--- src/rtl/load_store_unit_if.sv ---
// load_store_unit_if: request/response handshake and data-memory port of the load/store unit.
interface load_store_unit_if #(parameter int REG_BITS = 32);
    logic                req;
    logic                we;
    logic [2:0]          funct3;
    logic [REG_BITS-1:0] addr;
    logic [REG_BITS-1:0] wdata;
    logic                ready;
    logic                valid;
    logic                err;
    logic [REG_BITS-1:0] rdata;
    logic [REG_BITS-1:0] mem_a;
    logic [REG_BITS-1:0] mem_wd;
    logic                mem_we;
    logic [REG_BITS-1:0] mem_rd;
    modport master (
        output req, we, funct3, addr, wdata, mem_rd,
        input  ready, valid, err, rdata, mem_a, mem_wd, mem_we
    );
    modport slave (
        input  req, we, funct3, addr, wdata, mem_rd,
        output ready, valid, err, rdata, mem_a, mem_wd, mem_we
    );
endinterface

--- src/rtl/load_store_unit.sv ---
// load_store_unit: RV32I load/store sequencer for a word-wide memory without byte enables.
// Define LSU_SUBWORD_STORE_EN to build SB/SH as read-modify-write; otherwise they are rejected.
module load_store_unit (
    input logic              clk,
    input logic              rst_n,
    load_store_unit_if.slave bus
);
    localparam int REG_BITS = 32;
`ifdef LSU_SUBWORD_STORE_EN
    typedef enum logic [1:0] {IDLE, ACCESS, WRITE, DONE} state_t;
`else
    typedef enum logic [1:0] {IDLE, ACCESS, DONE} state_t;
`endif
    state_t              state_q, state_d;
    logic                we_q, err_q, illegal, is_sw;
    logic [2:0]          f3_q;
    logic [1:0]          off_q;
    logic [7:0]          lane_b;
    logic [15:0]         lane_h;
    logic [REG_BITS-1:0] load_val, rdata_q, mem_a_q, mem_wd_q;
    assign is_sw    = we_q && f3_q[1:0] == 2'b10;
    assign lane_b   = bus.mem_rd[{off_q, 3'b000} +: 8];
    assign lane_h   = bus.mem_rd[{off_q[1], 4'b0000} +: 16];
    assign load_val = f3_q[1] ? bus.mem_rd
                    : f3_q[0] ? {{16{lane_h[15] & ~f3_q[2]}}, lane_h}
                    : {{24{lane_b[7] & ~f3_q[2]}}, lane_b};
    assign bus.rdata  = rdata_q;
    assign bus.mem_a  = mem_a_q;
    assign bus.mem_wd = mem_wd_q;
    always_comb begin
        illegal = bus.funct3 == 3'b011 || bus.funct3[2:1] == 2'b11
               || (bus.we && bus.funct3[2])
               || (bus.funct3[1:0] == 2'b01 && bus.addr[0])
               || (bus.funct3[1:0] == 2'b10 && bus.addr[1:0] != 2'b00);
`ifndef LSU_SUBWORD_STORE_EN
        illegal = illegal || (bus.we && bus.funct3[1:0] != 2'b10);
`endif
    end
`ifdef LSU_SUBWORD_STORE_EN
    logic [15:0]         wdata_q;
    logic [REG_BITS-1:0] merged;
    // Only the addressed lane is replaced; the rest of the read word passes through.
    always_comb begin
        merged = bus.mem_rd;
        if (f3_q[0]) merged[{off_q[1], 4'b0000} +: 16] = wdata_q;
        else merged[{off_q, 3'b000} +: 8] = wdata_q[7:0];
    end
`endif
    always_comb begin
        state_d   = state_q;
        bus.ready = state_q == IDLE;
        bus.valid = state_q == DONE;
        bus.err   = state_q == DONE && err_q;
        bus.mem_we = state_q == ACCESS && is_sw;
        if (state_q == IDLE && bus.req) state_d = illegal ? DONE : ACCESS;
`ifdef LSU_SUBWORD_STORE_EN
        if (state_q == ACCESS) state_d = (we_q && !is_sw) ? WRITE : DONE;
        if (state_q == WRITE) begin
            state_d    = DONE;
            bus.mem_we = 1'b1;
        end
`else
        if (state_q == ACCESS) state_d = DONE;
`endif
        if (state_q == DONE) state_d = IDLE;
    end
    always_ff @(posedge clk or negedge rst_n) begin
        if (!rst_n) state_q <= IDLE;
        else state_q <= state_d;
    end
    always_ff @(posedge clk or negedge rst_n) begin
        if (!rst_n) begin
            we_q     <= 1'b0;
            err_q    <= 1'b0;
            f3_q     <= '0;
            off_q    <= '0;
            rdata_q  <= '0;
            mem_a_q  <= '0;
            mem_wd_q <= '0;
`ifdef LSU_SUBWORD_STORE_EN
            wdata_q  <= '0;
`endif
        end else begin
            if (state_q == IDLE && bus.req) begin
                we_q  <= bus.we;
                err_q <= illegal;
                f3_q  <= bus.funct3;
                off_q <= bus.addr[1:0];
                // Rejected requests leave the memory port untouched.
                if (!illegal) mem_a_q <= {2'b00, bus.addr[REG_BITS-1:2]};
                if (!illegal && bus.we && bus.funct3[1:0] == 2'b10) mem_wd_q <= bus.wdata;
`ifdef LSU_SUBWORD_STORE_EN
                wdata_q <= bus.wdata[15:0];
`endif
            end
            if (state_q == ACCESS && !we_q) rdata_q <= load_val;
`ifdef LSU_SUBWORD_STORE_EN
            if (state_q == ACCESS && we_q && !is_sw) mem_wd_q <= merged;
`endif
        end
    end
endmodule

--- src/flat_wrapper.sv ---
// flat-port wrapper written by rule: the top's interface ports become plain ports
module load_store_unit_flat 
  (clk, rst_n, bus_req, bus_we, bus_funct3, bus_addr, bus_wdata, bus_mem_rd, bus_ready, bus_valid, bus_err, bus_rdata, bus_mem_a, bus_mem_wd, bus_mem_we);
  load_store_unit_if bus_i ();
  input logic clk;
  input logic rst_n;
  input wire logic [$bits(bus_i.req)-1:0] bus_req;
  input wire logic [$bits(bus_i.we)-1:0] bus_we;
  input wire logic [$bits(bus_i.funct3)-1:0] bus_funct3;
  input wire logic [$bits(bus_i.addr)-1:0] bus_addr;
  input wire logic [$bits(bus_i.wdata)-1:0] bus_wdata;
  input wire logic [$bits(bus_i.mem_rd)-1:0] bus_mem_rd;
  output wire logic [$bits(bus_i.ready)-1:0] bus_ready;
  output wire logic [$bits(bus_i.valid)-1:0] bus_valid;
  output wire logic [$bits(bus_i.err)-1:0] bus_err;
  output wire logic [$bits(bus_i.rdata)-1:0] bus_rdata;
  output wire logic [$bits(bus_i.mem_a)-1:0] bus_mem_a;
  output wire logic [$bits(bus_i.mem_wd)-1:0] bus_mem_wd;
  output wire logic [$bits(bus_i.mem_we)-1:0] bus_mem_we;
  assign bus_i.req = bus_req;
  assign bus_i.we = bus_we;
  assign bus_i.funct3 = bus_funct3;
  assign bus_i.addr = bus_addr;
  assign bus_i.wdata = bus_wdata;
  assign bus_i.mem_rd = bus_mem_rd;
  assign bus_ready = bus_i.ready;
  assign bus_valid = bus_i.valid;
  assign bus_err = bus_i.err;
  assign bus_rdata = bus_i.rdata;
  assign bus_mem_a = bus_i.mem_a;
  assign bus_mem_wd = bus_i.mem_wd;
  assign bus_mem_we = bus_i.mem_we;
  load_store_unit u_core (.clk(clk), .rst_n(rst_n), .bus(bus_i));
endmodule
--- config.mk ---
export PLATFORM = ihp-sg13g2
export DESIGN_NAME = load_store_unit_flat
export DESIGN_NICKNAME = d
export VERILOG_FILES = /design/src/rtl/load_store_unit_if.sv /design/src/rtl/load_store_unit.sv /design/src/flat_wrapper.sv
export SDC_FILE = /design/constraint.sdc
export NUM_CORES = 1
export LEC_CHECK = 0
export BUFFER_PORTS_ARGS = -buffer_cell sg13g2_buf_2
export CORE_MARGIN = 24
export CORE_UTILIZATION = 50
export CTS_BUF_LIST = sg13g2_buf_8
export CTS_CLUSTER_SIZE = 6
export DETAILED_ROUTE_END_ITERATION = 8
export GPL_ROUTABILITY_DRIVEN = 0
export HOLD_SLACK_MARGIN = 0.15
export PLACE_DENSITY = 0.89
export SLEW_MARGIN = 10
export SYNTH_ARGS = -nofsm -noshare
export SYNTH_HDL_FRONTEND = slang
export SYNTH_SLANG_ARGS = --single-unit
--- constraint.sdc ---
create_clock -name clk -period 1.2 [get_ports clk]
set_input_delay 0.18 -clock clk [delete_from_list [all_inputs] [get_ports clk]]
set_output_delay 0.18 -clock clk [all_outputs]
set_load 0.05 [all_outputs]
--- ihp-sg13g2_excerpts/config.mk ---
# Some lines of ihp-sg13g2/config.mk
# A value set with ?= is a default, which the design's own settings replace.
export DONT_USE_CELLS += \
sg13g2_lgcp_1 \
sg13g2_sighold \
sg13g2_slgcp_1 \
sg13g2_dfrbp_2
export IO_PLACER_V ?= Metal2
export IO_PLACER_H ?= Metal3
export CORE_MARGIN ?= 17.5
export PLACE_DENSITY ?= 0.65
export MIN_ROUTING_LAYER    ?= Metal2
export MAX_ROUTING_LAYER    ?= Metal5
--- ihp-sg13g2_excerpts/tech.lef ---
# Some lines of ihp-sg13g2/lef/sg13g2_tech.lef
LAYER Metal1
  TYPE ROUTING ;
  DIRECTION HORIZONTAL ;
  PITCH 0.42 ;
  WIDTH 0.16 ;
END Metal1
LAYER Metal2
  TYPE ROUTING ;
  DIRECTION VERTICAL ;
  PITCH 0.48 ;
  WIDTH 0.20 ;
END Metal2
LAYER Metal3
  TYPE ROUTING ;
  DIRECTION HORIZONTAL ;
  PITCH 0.42 ;
  WIDTH 0.20 ;
END Metal3
LAYER Metal4
  TYPE ROUTING ;
  DIRECTION VERTICAL ;
  PITCH 0.48 ;
  WIDTH 0.20 ;
END Metal4
LAYER Metal5
  TYPE ROUTING ;
  DIRECTION HORIZONTAL ;
  PITCH 0.42 ;
  WIDTH 0.20 ;
END Metal5
# Some lines of ihp-sg13g2/lef/sg13g2_stdcell.lef
SITE CoreSite
  CLASS CORE ;
  SIZE 0.48 BY 3.78 ;
END CoreSite
--- ihp-sg13g2_excerpts/setRC.tcl ---
# Some lines of ihp-sg13g2/setRC.tcl
# Resistance in kohm and capacitance in pF, per um of wire. Final timing uses extracted values instead.
set_layer_rc -layer Metal2 -resistance 2.53519E-03 -capacitance 1.69121E-04
set_layer_rc -layer Metal3 -resistance 1.54329E-03 -capacitance 1.82832E-04
set_layer_rc -layer Metal4 -resistance 6.31424E-04 -capacitance 1.66454E-04
set_layer_rc -layer Metal5 -resistance 6.84051E-04 -capacitance 8.57431E-05
set_wire_rc -signal -resistance 2.07259E-03 -capacitance 1.73072E-04
set_wire_rc -clock -resistance 2.48603E-03 -capacitance 1.44812E-04
--- ihp-sg13g2_excerpts/cells.lib ---
/* An excerpt, not the whole library; the values are those that the flow read. It holds, for a
   selection of cell families, the type with the most total area after synthesis of the first run.
   Some cells of the worst setup path after synthesis of the first run are included. Some of that
   path's arcs have their delay table, with only the index points near the path's slews and loads.
   Everything else is left out. */
/* ihp-sg13g2/lib/sg13g2_stdcell_typ_1p20V_25C.lib */
library (sg13g2_stdcell_typ_1p20V_25C) {
  delay_model : table_lookup;
  capacitive_load_unit (1,pf);
  leakage_power_unit : "1pW";
  time_unit : "1ns";
  voltage_unit : "1V";
  input_threshold_pct_fall : 50;
  input_threshold_pct_rise : 50;
  nom_temperature : 25;
  nom_voltage : 1.2;
  output_threshold_pct_fall : 50;
  output_threshold_pct_rise : 50;
  slew_lower_threshold_pct_fall : 20;
  slew_lower_threshold_pct_rise : 20;
  slew_upper_threshold_pct_fall : 80;
  slew_upper_threshold_pct_rise : 80;
  operating_conditions (sg13g2_stdcell_typ_1p20V_25C) {
    process : 1;
    temperature : 25;
    voltage : 1.2;
  }
  lu_table_template (TIMING_DELAY_7x7ds1) {
    variable_1 : input_net_transition;
    variable_2 : total_output_net_capacitance;
  }
  cell (sg13g2_buf_1) {
    area : 7.2576;
    pin (X) {
      direction : "output";
      function : "A";
      timing () {
        related_pin : "A";
        timing_sense : positive_unate;
        timing_type : combinational;
        cell_rise (TIMING_DELAY_7x7ds1) {
          index_1 ("0.0186, 0.0966, 0.174, 0.3294");
          index_2 ("0.001, 0.0234, 0.039");
          values ( \
            "0.0497009, 0.115315, 0.158891", \
            "0.0829743, 0.149228, 0.192875", \
            "0.103788, 0.170779, 0.214343", \
            "0.132908, 0.202704, 0.246186" \
          );
        }
      }
    }
    pin (A) {
      direction : "input";
      capacitance : 0.00226339;
      rise_capacitance : 0.00229273;
      fall_capacitance : 0.00223405;
    }
  }
  cell (sg13g2_dfrbpq_1) {
    area : 48.9888;
    cell_leakage_power : 510.516;
    pin (Q) {
      direction : "output";
      function : "IQ";
      timing () {
        related_pin : "CLK";
        timing_sense : non_unate;
        timing_type : rising_edge;
        cell_rise (TIMING_DELAY_7x7ds1) {
          index_1 ("0.0186, 0.0966, 0.174");
          index_2 ("0.001, 0.0234");
          values ( \
            "0.156312, 0.221556", \
            "0.193883, 0.259702", \
            "0.219552, 0.28525" \
          );
        }
      }
    }
    pin (CLK) {
      direction : "input";
      capacitance : 0.00276968;
      rise_capacitance : 0.00296935;
      fall_capacitance : 0.00253673;
    }
    pin (D) {
      direction : "input";
      capacitance : 0.00141962;
      rise_capacitance : 0.00140953;
      fall_capacitance : 0.00142972;
    }
    pin (RESET_B) {
      direction : "input";
      capacitance : 0.00508666;
      rise_capacitance : 0.00509659;
      fall_capacitance : 0.00507838;
    }
    ff (IQ,IQN) {
      clear : "RESET_B'";
      clocked_on : "CLK";
      next_state : "D";
    }
  }
  cell (sg13g2_mux2_1) {
    area : 18.144;
    cell_leakage_power : 246.339;
    pin (X) {
      direction : "output";
      function : "(!S*A0)+(S*A1)";
    }
    pin (A0) {
      direction : "input";
      capacitance : 0.00278055;
      rise_capacitance : 0.00282301;
      fall_capacitance : 0.00273808;
    }
    pin (A1) {
      direction : "input";
      capacitance : 0.00288461;
      rise_capacitance : 0.0029269;
      fall_capacitance : 0.00284232;
    }
    pin (S) {
      direction : "input";
      capacitance : 0.00505031;
      rise_capacitance : 0.00509659;
      fall_capacitance : 0.00500403;
    }
  }
  cell (sg13g2_nand2_1) {
    area : 7.2576;
    pin (Y) {
      direction : "output";
      function : "!(A*B)";
      timing () {
        related_pin : "A";
        timing_sense : negative_unate;
        timing_type : combinational;
        cell_fall (TIMING_DELAY_7x7ds1) {
          index_1 ("0.0966, 0.174");
          index_2 ("0.001, 0.0234");
          values ( \
            "0.0529312, 0.165599", \
            "0.0657727, 0.201198" \
          );
        }
      }
    }
    pin (A) {
      direction : "input";
      capacitance : 0.00288593;
      rise_capacitance : 0.00292764;
      fall_capacitance : 0.00284422;
    }
    pin (B) {
      direction : "input";
      capacitance : 0.00297812;
      rise_capacitance : 0.00309603;
      fall_capacitance : 0.0028602;
    }
  }
  cell (sg13g2_nand3_1) {
    area : 9.072;
    cell_leakage_power : 87.1848;
    pin (Y) {
      direction : "output";
      function : "!(A*B*C)";
    }
    pin (A) {
      direction : "input";
      capacitance : 0.00287977;
      rise_capacitance : 0.00291574;
      fall_capacitance : 0.0028438;
    }
    pin (B) {
      direction : "input";
      capacitance : 0.00300949;
      rise_capacitance : 0.00311491;
      fall_capacitance : 0.00290407;
    }
    pin (C) {
      direction : "input";
      capacitance : 0.00297917;
      rise_capacitance : 0.00310025;
      fall_capacitance : 0.00285809;
    }
  }
  cell (sg13g2_nor3_1) {
    area : 9.072;
    pin (Y) {
      direction : "output";
      function : "!(A+B+C)";
      timing () {
        related_pin : "C";
        timing_sense : negative_unate;
        timing_type : combinational;
        cell_rise (TIMING_DELAY_7x7ds1) {
          index_1 ("0.0186, 0.0966");
          index_2 ("0.039, 0.0648");
          values ( \
            "0.392517, 0.618077", \
            "0.42247, 0.648649" \
          );
        }
      }
    }
    pin (A) {
      direction : "input";
      capacitance : 0.00301098;
      rise_capacitance : 0.00297013;
      fall_capacitance : 0.00305182;
    }
    pin (B) {
      direction : "input";
      capacitance : 0.00302226;
      rise_capacitance : 0.00301265;
      fall_capacitance : 0.00303188;
    }
    pin (C) {
      direction : "input";
      capacitance : 0.00289876;
      rise_capacitance : 0.00297618;
      fall_capacitance : 0.00282134;
    }
  }
}
# Word level (Yosys, flattened, before mapping)
# Index checks and enable logic that the tools add are counted.
[totals] regBits=103 inputBits=103 output_inout_bits=100 wordCells=51
[op_classes] eq_ne=8 n_shift=2 muxes=6 bitwise=4 n_reduce_logical=23
[op_table] op="2-to-1 mux 32 bit" n=2
[op_table] op="indexed part select 32 x 6 -> 16 bit" n=1
[op_table] op="indexed part select 32 x 6 -> 8 bit" n=1
[op_table] op="logical AND 1 bit" n=11
[op_table] op="== test 2 bit (second input constant)" n=4
[op_table] op="2-to-1 mux 2 bit" n=4
[op_table] op="logical OR 1 bit" n=5
[op_table] op="== test 2 x 1 -> 1 bit (second input constant)" n=2
[op_table] op="AND reduction 2 bit" n=2
[op_table] op="== test 3 x 2 -> 1 bit (second input constant)" n=1
[op_table] op="nonzero test 3 bit" n=1
[op_table] op="AND 1 bit" n=2
[op_table] op="logical NOT 1 bit" n=2
[op_table] op="logical NOT 2 bit" n=1
[op_table] op="inequality test 2 bit (second input constant)" n=1
[op_table] op="NOT 1 bit" n=2
[op_table] op="nonzero test 2 bit" n=1

# Logic depth before layout (Yosys ltp)
# Gate-level depths: netlist of the first run.
[depth] word_depth=10 depth_mapped=7 mapped_depth_nobuf=4

# Worst setup path after synthesis of the first run
# Ideal clock, no wire load.
[synth_path] path_kind="register to output" from="register u_core.f3_q[1]" to="output bus_mem_we" t_arrival_ns=1.032 slack_ns=-0.012 stages_incl_launch_ff=5 n_path_buf=2 path_cell_list="dfrbpq_1 > buf_1 > buf_1 > nand2_1 > nor3_1"
[synth_via] elab_chain_len=3
[synth_lines] item="start: declaration" line_no="load_store_unit.sv:16" source="logic [2:0] f3_q;"
[synth_lines] item="start signal: assignment" line_no="load_store_unit.sv:87" source="f3_q <= bus.funct3;"
[synth_lines] item="== test 2 bit" line_no="load_store_unit.sv:21" source="assign is_sw = we_q && f3_q[1:0] == 2'b10;"
[synth_lines] item="logical AND 1 bit" line_no="load_store_unit.sv:21"
[synth_lines] item="logical AND 1 bit" line_no="load_store_unit.sv:54" source="bus.mem_we = state_q == ACCESS && is_sw;"
[synth_lines] item="end: declaration" line_no="flat_wrapper.sv:19" source="output wire logic [$bits(bus_i.mem_we)-1:0] bus_mem_we;"
# Every way passes these cells.

# Worst setup path in the final report of the first run
[layout_path] from="register u_core.state_q[0]" to="register u_core.mem_wd_q[18] (netlist: u_core.bus.mem_wd[18])"
[layout_via] elab_chain_len=3
[layout_lines] item="start: declaration" line_no="load_store_unit.sv:14" source="state_t state_q, state_d;"
[layout_lines] item="start signal: assignment" line_no="load_store_unit.sv:69" source="else state_q <= state_d;"
[layout_lines] item="logical NOT 2 bit" line_no="load_store_unit.sv:84" source="if (state_q == IDLE && bus.req) begin"
[layout_lines] item="logical AND 1 bit" line_no="load_store_unit.sv:84"
[layout_lines] item="AND reduction 2 bit (no line)"
[layout_lines] item="end signal: assignment" line_no="load_store_unit.sv:91" source="if (!illegal && bus.we && bus.funct3[1:0] == 2'b10) mem_wd_q <= bus.wdata;"
[layout_lines] item="end: declaration" line_no="load_store_unit.sv:20" source="logic [REG_BITS-1:0] load_val, rdata_q, mem_a_q, mem_wd_q;"
# Every way passes these cells.
# A chain may end at the register's enable or synchronous reset.

# The excerpt's cells in the synthesized netlist of the first run
[synth_cells_by_type] lib_cell="dfrbpq_1" n=103 area_um2=5045.8
[synth_cells_by_type] lib_cell="mux2_1" n=74 area_um2=1342.7
[synth_cells_by_type] lib_cell="nand3_1" n=33 area_um2=299.4
[synth_cells_by_type] lib_cell="nand2_1" n=32 area_um2=232.2
[synth_cells_by_type] lib_cell="buf_1" n=17 area_um2=123.4
[synth_cells_by_type] lib_cell="nor3_1" n=9 area_um2=81.6
[synth_cells_by_type] lib_cell="types not in the excerpt (22)" n=95 area_um2=1079.5
[synth_cells_by_type] lib_cell="total" n=363 area_um2=8204.7

# Cell delays on the worst setup path before layout of the first run
# Ideal clock, no wire load.
[synth_path_start] path_kind="register to output" launch_clk_at_ns=0.0000
[synth_path_arcs] lib_cell="dfrbpq_1" arc="CLK to Q" edges="rise to rise" input_slew_ns=0.0000 load_cap_pF=0.0080 arc_delay_ns=0.1677
[synth_path_arcs] lib_cell="buf_1" arc="A to X" edges="rise to rise" input_slew_ns=0.0440 load_cap_pF=0.0239 arc_delay_ns=0.1278
[synth_path_arcs] lib_cell="buf_1" arc="A to X" edges="rise to rise" input_slew_ns=0.1058 load_cap_pF=0.0292 arc_delay_ns=0.1680
[synth_path_arcs] lib_cell="nand2_1" arc="A to Y" edges="rise to fall" input_slew_ns=0.1274 load_cap_pF=0.0028 arc_delay_ns=0.0679
[synth_path_arcs] lib_cell="nor3_1" arc="C to Y" edges="fall to rise" input_slew_ns=0.0485 load_cap_pF=0.0500 arc_delay_ns=0.5003
[synth_capture] t_arrival_ns=1.0316 t_required_ns=1.0200 slack_ns=-0.0116

==> qor.yml, run 1 <==
power:
  peakVddDrop_mv: 8.02
  combPwrFrac: 0.330
  powerDensity_mw_per_mm2: 1070
  p_clk_frac: 0.151
  swShare: 0.318
  power.share.sequential: 0.520
  p_switching_mw: 4.01
  p_int_mw: 8.58
  leakagePower_nw: 367
drt:
  wl_metal3_um: 9240
  postRouteAntennaNets: 0
  drc: 0
  vias: 4006
  totalWireLength_um: 22700
  initialDrtViolationCount: 277
  route.metal4.wl_um: 425
  first_pass_iters: 4
  metal2Wirelength_um: 13000
  wl_per_cell_um: 33.3
  via_per_inst: 5.88
floorplan:
  nWellTaps: 0
  top_level_ports: 203
  die_h_um: 176
  die_area_sq_mm: 0.0310
  rows: 33
  start_util: 0.515
  fp.coreArea_sq_mm: 0.0159
  die_w_um: 176
sta:
  slew_headroom: 0.908
  timing.final.crit_share: 0.903
  whs_ps: 159
  drv_fanout: 1
  fin_crit_ps: 1080
  clock_skew_ps: 7.24
  finalSetupViolCount: 0
  finalHoldViolCount: 0
  tns_ps: 0
  fmax_ghz: 0.923
  worst_pin_slew_ps: 230
  drv_slew: 0
  rsz0062_at_grt: "no"
cts:
  cts.clk_slew.worst_paths_ps: 30
  clock_sinks: 103
  numCtsBuffers: 17
  h-tree-depth: 4
  cts_tree: "built"
  cts_root_buffer: "buf_8"
  insertion_delay_ps: 230
  cts.path.max_buffers: 2
worst_setup_path:
  arrival_ps: 1190
  crit_type: "register to register"
  startpoint_type: "register"
  required_ps: 1300
  worst_setup_path_end_kind: "register"
  crit_fanout: 8
global_route:
  grtUsagemetal3: 0.142
  metal2_usage: 0.259
  top_usage_layer: "Metal2"
  grt_overflow: 0
  grt_max_degree: 17
  antenna_found_initial: 0
  grt_pass1_wl_um: 33200
  track_usage: 0.0972
  grt_pass1_vias: 4277
  grtUsagemetal4: 0.000727
status:
  status: "complete, but fails checks"
  failed_checks: "max-fanout violations"
placed_design:
  dp_cells: 596
  dpl_cell_area_sq_mm: 0.0103
  port_buffers: 200
  hpwlAfterDp_um: 17500
flow_run:
  drv_cap: 0
layout:
  nNetsFinal: 777
  drive_gt1_frac: 0.377
  design_area_sq_mm: 0.0117
  fillers: 663
  syn2layout_area_growth_pct: 43.1
  final_cells: 681
  diodes: 0
  finalCoreUtilization: 0.737
synthesis:
  synthTopCellsByCount: "103 x dfrbpq_1, 74 x mux2_1, 33 x nand3_1"
  synth_cell_type_count: 28
  syn_avg_cell_area_sq_um: 22.6
  yosys-top-cells-area: "dfrbpq_1 61%, mux2_1 16%, nand3_1 3.6%"
  ys.flop_type: "dfrbpq_1"
  synth_cells: 363
  seq_area_frac_synth: 0.615
  yosys_warnings: 1
  syn_area_sq_mm: 0.00820
  ys_seq_elements: 103
  synth_top_area_cell: "dfrbpq_1"
  yosysMostFrequentCell: "dfrbpq_1"
  synth_top_cell_area_share: 0.615
worst_hold_path:
  min_path_type: "input port to register"
==> critical path, cell delays in order (launching register included) <==
cell	delay, ps
dfrbpq_1	210
nor2_2	80
nand2_2	90
nor3_2	120
buf_8	120
buf_2	140
mux2_1	190
==> metal layers <==
layer	vias to the layer above	part of all wire
Metal1	1989	-
Metal2	1933	0.57
Metal5	-	0.00013
Metal3	82	0.41
Metal4	2	0.019
==> kinds of logic (layout without fill, tap and decap cells) <==
kind of cell	Yosys count	in the layout	share of synthesized area
mux	77	77	0.171
flops	103	103	0.615
compound gates	28	28	0.0422
simple gates	118	118	0.130
other cells	1	2	0.000885
buf+inv	36	353	0.0411
==> worst paths after layout <==
check	from	endpoint	slack [ps]	depth (start not counted)
worst max-delay path	u_core.state_q[0]$_DFFE_PN0P_	u_core.bus.mem_wd[18]$_DFFE_PN0P_	120	6
worst min-delay path	bus_wdata[26]	u_core.bus.mem_wd[26]$_DFFE_PN0P_	160	2
worst max register to register	u_core.state_q[0]$_DFFE_PN0P_	u_core.bus.mem_wd[18]$_DFFE_PN0P_	120	6
worst min register to register	u_core.err_q$_DFFE_PN0P_	u_core.err_q$_DFFE_PN0P_	300	2
max in group asynchronous	rst_n	u_core.bus.mem_a[24]$_DFFE_PN0P_	630	3
min in group asynchronous	rst_n	u_core.bus.mem_wd[20]$_DFFE_PN0P_	280	2
==> placed cells by master (no fill, tap or decap), drive strengths merged <==
cell and count:
a21o 1, a21oi 1, a221oi 16, a22oi 1
and2 1, and3 1, buf 279, dfrbpq 103
dlygate4sd3 56, inv 18, mux2 77, nand2 32
nand2b 4, nand3 33, nand3b 9, nor2 14
nor2b 10, nor3 11, nor4 1, o21ai 9
or2 1, or3 1, tielo 2
==> per-stage QoR <==
| step | worst slack (ps) | power (mW) |
|---|---|---|
| 3_3_place_gp | -10.5 | 10.5 |
| 2_1_floorplan | 11.4 | 9.13 |
| 3_5_place_dp | -87.7 | 10.6 |
| 6_report | 117 | 12.6 |
| 5_1_grt | 1.90 | 13.1 |
| 4_1_cts | 20.1 | 12.6 |
==> registers in the layout (all words and copies together), names as in the netlist <==
register	cells
u_core.we_q	1
u_core.bus.rdata	32
u_core.err_q	1
u_core.bus.mem_wd	32
u_core.off_q	2
u_core.bus.mem_a	30
u_core.f3_q	3
u_core.state_q	2
==> layout make-up <==
type	instances	area, sq um	share of cell area
sequential	103	5050	0.430
timing repair buffer	318	3350	0.286
multi-input combinational	223	2830	0.241
clock buffer	17	401	0.0341
clock inverter	9	49.0	0.00417
inverter	9	49.0	0.00417
tie	2	14.5	0.00124
==> power by group through the flow <==
stage,Clock (mW),Combinational (mW),Sequential (mW)
final,1.90,4.15,6.54
after floorplan,0,1.00,8.13
after global routing,2.07,4.36,6.63
after global placement,0,3.93,6.53
after CTS,1.94,4.13,6.54
after detailed placement,0,4.03,6.57
==> what timing repair did <==
item,4_1_cts,5_1_grt
hold buffers,51,5
pin swaps,1,0
resized for setup,0,6
endpoints found under the hold margin,51,5
setup buffers,3,0
endpoints found under the setup margin,6,55
Power figures use the tool's default switching activity.
==> run 2, diff against run 1 <==
ABC_AREA = 1   (was default)
CORE_UTILIZATION = 51   (was 50)
==> run 2 against run 1 <==
The flow still finishes with violations (max-fanout violations). Global-route usage is 0.60 points higher. Register-to-register slack worse by 30 ps. Count of clock-buffer cells in the layout stayed put. Combinational power is 19% higher. Via count is 25% higher. Largest cell class unchanged. Largest power group unchanged.
==> qor.yml, run 2 <==
worst_setup_path:
  cpMostUsedCell: "nand2_1"
  crit_fanout: 8
  required_ps: 1290
  path_cells: "nand2_1 -> nand2_1 -> nand2_1 -> nand2_1 -> nand2_2 -> nand2_1 -> nand3_1 -> o21ai_1"
  path_depth: 8
  path_delay_family: "simple AND/OR/NAND/NOR gates"
  worst-r2r-setup-slack_ps: 90
  crit_type: "register to register"
  arrival_ps: 1200
  startpoint_type: "register"
  slowest_delay_ps: 270
  cp.buffers_inverters: 0
  r2r_cells: 8
  regToRegStartpoint: "u_core.off_q[1]$_DFFE_PN0P_"
  cp_slowest_cell: "dfrbpq_1"
  r2r-end: "u_core.bus.rdata[9]$_DFFE_PN0P_"
  worst_setup_path_end_kind: "register"
cts:
  numCtsBuffers: 17
  cts.path.max_buffers: 2
  h-tree-depth: 4
  cts.clk_slew.worst_paths_ps: 30
  clock_sinks: 103
  cts_tree: "built"
  insertion_delay_ps: 230
  cts_root_buffer: "buf_8"
synthesis:
  syn_area_sq_mm: 0.00880
  synth_cells: 549
  ys.flop_type: "dfrbpq_1"
  syn_avg_cell_area_sq_um: 16.0
  yosys-top-cells-area: "dfrbpq_1 57%, o21ai_1 9.0%, nand2_1 8.7%"
  yosys_warnings: 1
  synthMuxAreaShare: 0
  synthTopCellsByCount: "105 x nand2_1, 103 x dfrbpq_1, 92 x inv_1"
  ys_seq_elements: 103
  yosysMostFrequentCell: "nand2_1"
  synth_compound_area_frac: 0.167
  synth_top_cell_area_share: 0.574
  seq_area_frac_synth: 0.574
  yosys.area_share.simple: 0.146
  synth_cell_type_count: 23
  synth_comb_area_leader: "compound AO/OA/AOI/OAI gates"
  synth_top_area_cell: "dfrbpq_1"
  synthXorXnorAreaFrac: 0
floorplan:
  die_area_sq_mm: 0.0322
  fp.coreArea_sq_mm: 0.0168
  start_util: 0.522
  rows: 34
  die_w_um: 179
  nWellTaps: 0
  top_level_ports: 203
  die_h_um: 179
placed_design:
  dp_slack_ps: -70.0
  port_buffers: 200
  dpl_cell_area_sq_mm: 0.0108
  hpwlAfterDp_um: 18200
  dp_cells: 791
layout:
  finalCoreUtilization: 0.735
  diodes: 0
  layout_commonest_cell: "buf_2"
  most-common-layout-cells: "212 x buf_2, 105 x nand2_1, 101 x inv_1, 101 x dfrbpq_1, 87 x o21ai_1"
  syn2layout_area_growth_pct: 40.6
  nNetsFinal: 981
  drive_gt1_frac: 0.302
  design_area_sq_mm: 0.0124
  final_cells: 885
sta:
  slew_headroom: 0.909
  whs_ps: 173
  clock_skew_ps: 5.88
  fmax_ghz: 0.897
  drv_slew: 0
  tns_ps: 0
  drv_fanout: 1
  fin_crit_ps: 1110
  fin_ws_ps: 85.2
  finalSetupViolCount: 0
  finalHoldViolCount: 0
  timing.final.crit_share: 0.929
  worst_pin_slew_ps: 228
power:
  peakVddDrop_mv: 15.5
  leakagePower_nw: 396
  power.total_mw: 13.8
  powerDensity_mw_per_mm2: 1110
global_route:
  grt_max_degree: 17
  grt_pass1_vias: 4986
  antenna_found_initial: 0
  track_usage: 0.103
  grt_overflow: 0
  grt_pass1_wl_um: 36400
drt:
  metal2Wirelength_um: 13600
  initialDrtViolationCount: 330
  postRouteAntennaNets: 0
  route.metal4.wl_um: 1350
  via_per_inst: 5.64
  totalWireLength_um: 25100
  wl_per_cell_um: 28.3
  vias: 4995
  drc: 0
  first_pass_iters: 4
  wl_metal3_um: 10100
status:
  status: "complete, but fails checks"
  failed_checks: "max-fanout violations"
flow_run:
  drv_cap: 0
worst_hold_path:
  min_path_type: "input port to register"
  hold_depth: 3
  hold-path-endpoint: "u_core.f3_q[1]$_DFFE_PN0P_"
  worstHoldStart: "bus_funct3[1]"
==> run 2: cell families (layout without fill, tap and decap cells) <==
logic type	after synthesis	in the layout
compound gates	152	152
flops	103	103
other cells	1	2
simple gates	165	165
buf+inv	128	463
==> run 2: power by group <==
group	switching, mW	internal [mW]	total (mW)
sequential	0.506	6.42	6.92
combinational	3.48	1.45	4.93
clock	0.846	1.06	1.90
total	4.83	8.92	13.8
==> run 2: tightest hold or removal path: stages <==
cell and delay [ps]:
buf_2 70, nor2_1 50, a21oi_1 40
==> run 2: final cells by class <==
class,instances,area [sq um]
Sequential cell,103,5050
Fill cell,682,4470
Timing Repair Buffer,341,3570
Multi-Input combinational cell,317,2750
Inverter,96,537
Clock buffer,17,401
Clock inverter,9,49.0
Tie cell,2,14.5
==> run 2: worst max-delay path by stage <==
stage                                        end  slack (ps)                     startpoint
2_1_floorplan  u_core.bus.mem_wd[22]$_DFFE_PN0P_         130  u_core.state_q[0]$_DFFE_PN0P_
3_3_place_gp    u_core.bus.mem_a[18]$_DFFE_PN0P_          20                    bus_addr[1]
3_5_place_dp    u_core.bus.mem_a[29]$_DFFE_PN0P_         -70                    bus_addr[1]
4_1_cts         u_core.bus.rdata[26]$_DFFE_PN0P_          50    u_core.off_q[1]$_DFFE_PN0P_
5_1_grt        u_core.bus.mem_wd[14]$_DFFE_PN0P_          -7  u_core.state_q[0]$_DFFE_PN0P_
6_report         u_core.bus.rdata[9]$_DFFE_PN0P_          90    u_core.off_q[1]$_DFFE_PN0P_
==> run 2: per-layer routing <==
layer   GRT usage  up-vias  share of wire
Metal1          -     2475              -
Metal4    0.00413        0          0.054
Metal5          0        -              0
Metal3      0.145      208           0.40
Metal2      0.280     2312           0.54
==> run 2: timing repair <==
action                     4_1_cts  5_1_grt
gates resized for setup          0        6
setup endpoints to repair        0       37
setup buffers                    0        1
hold buffers                    67        0
hold endpoints to repair        67        0
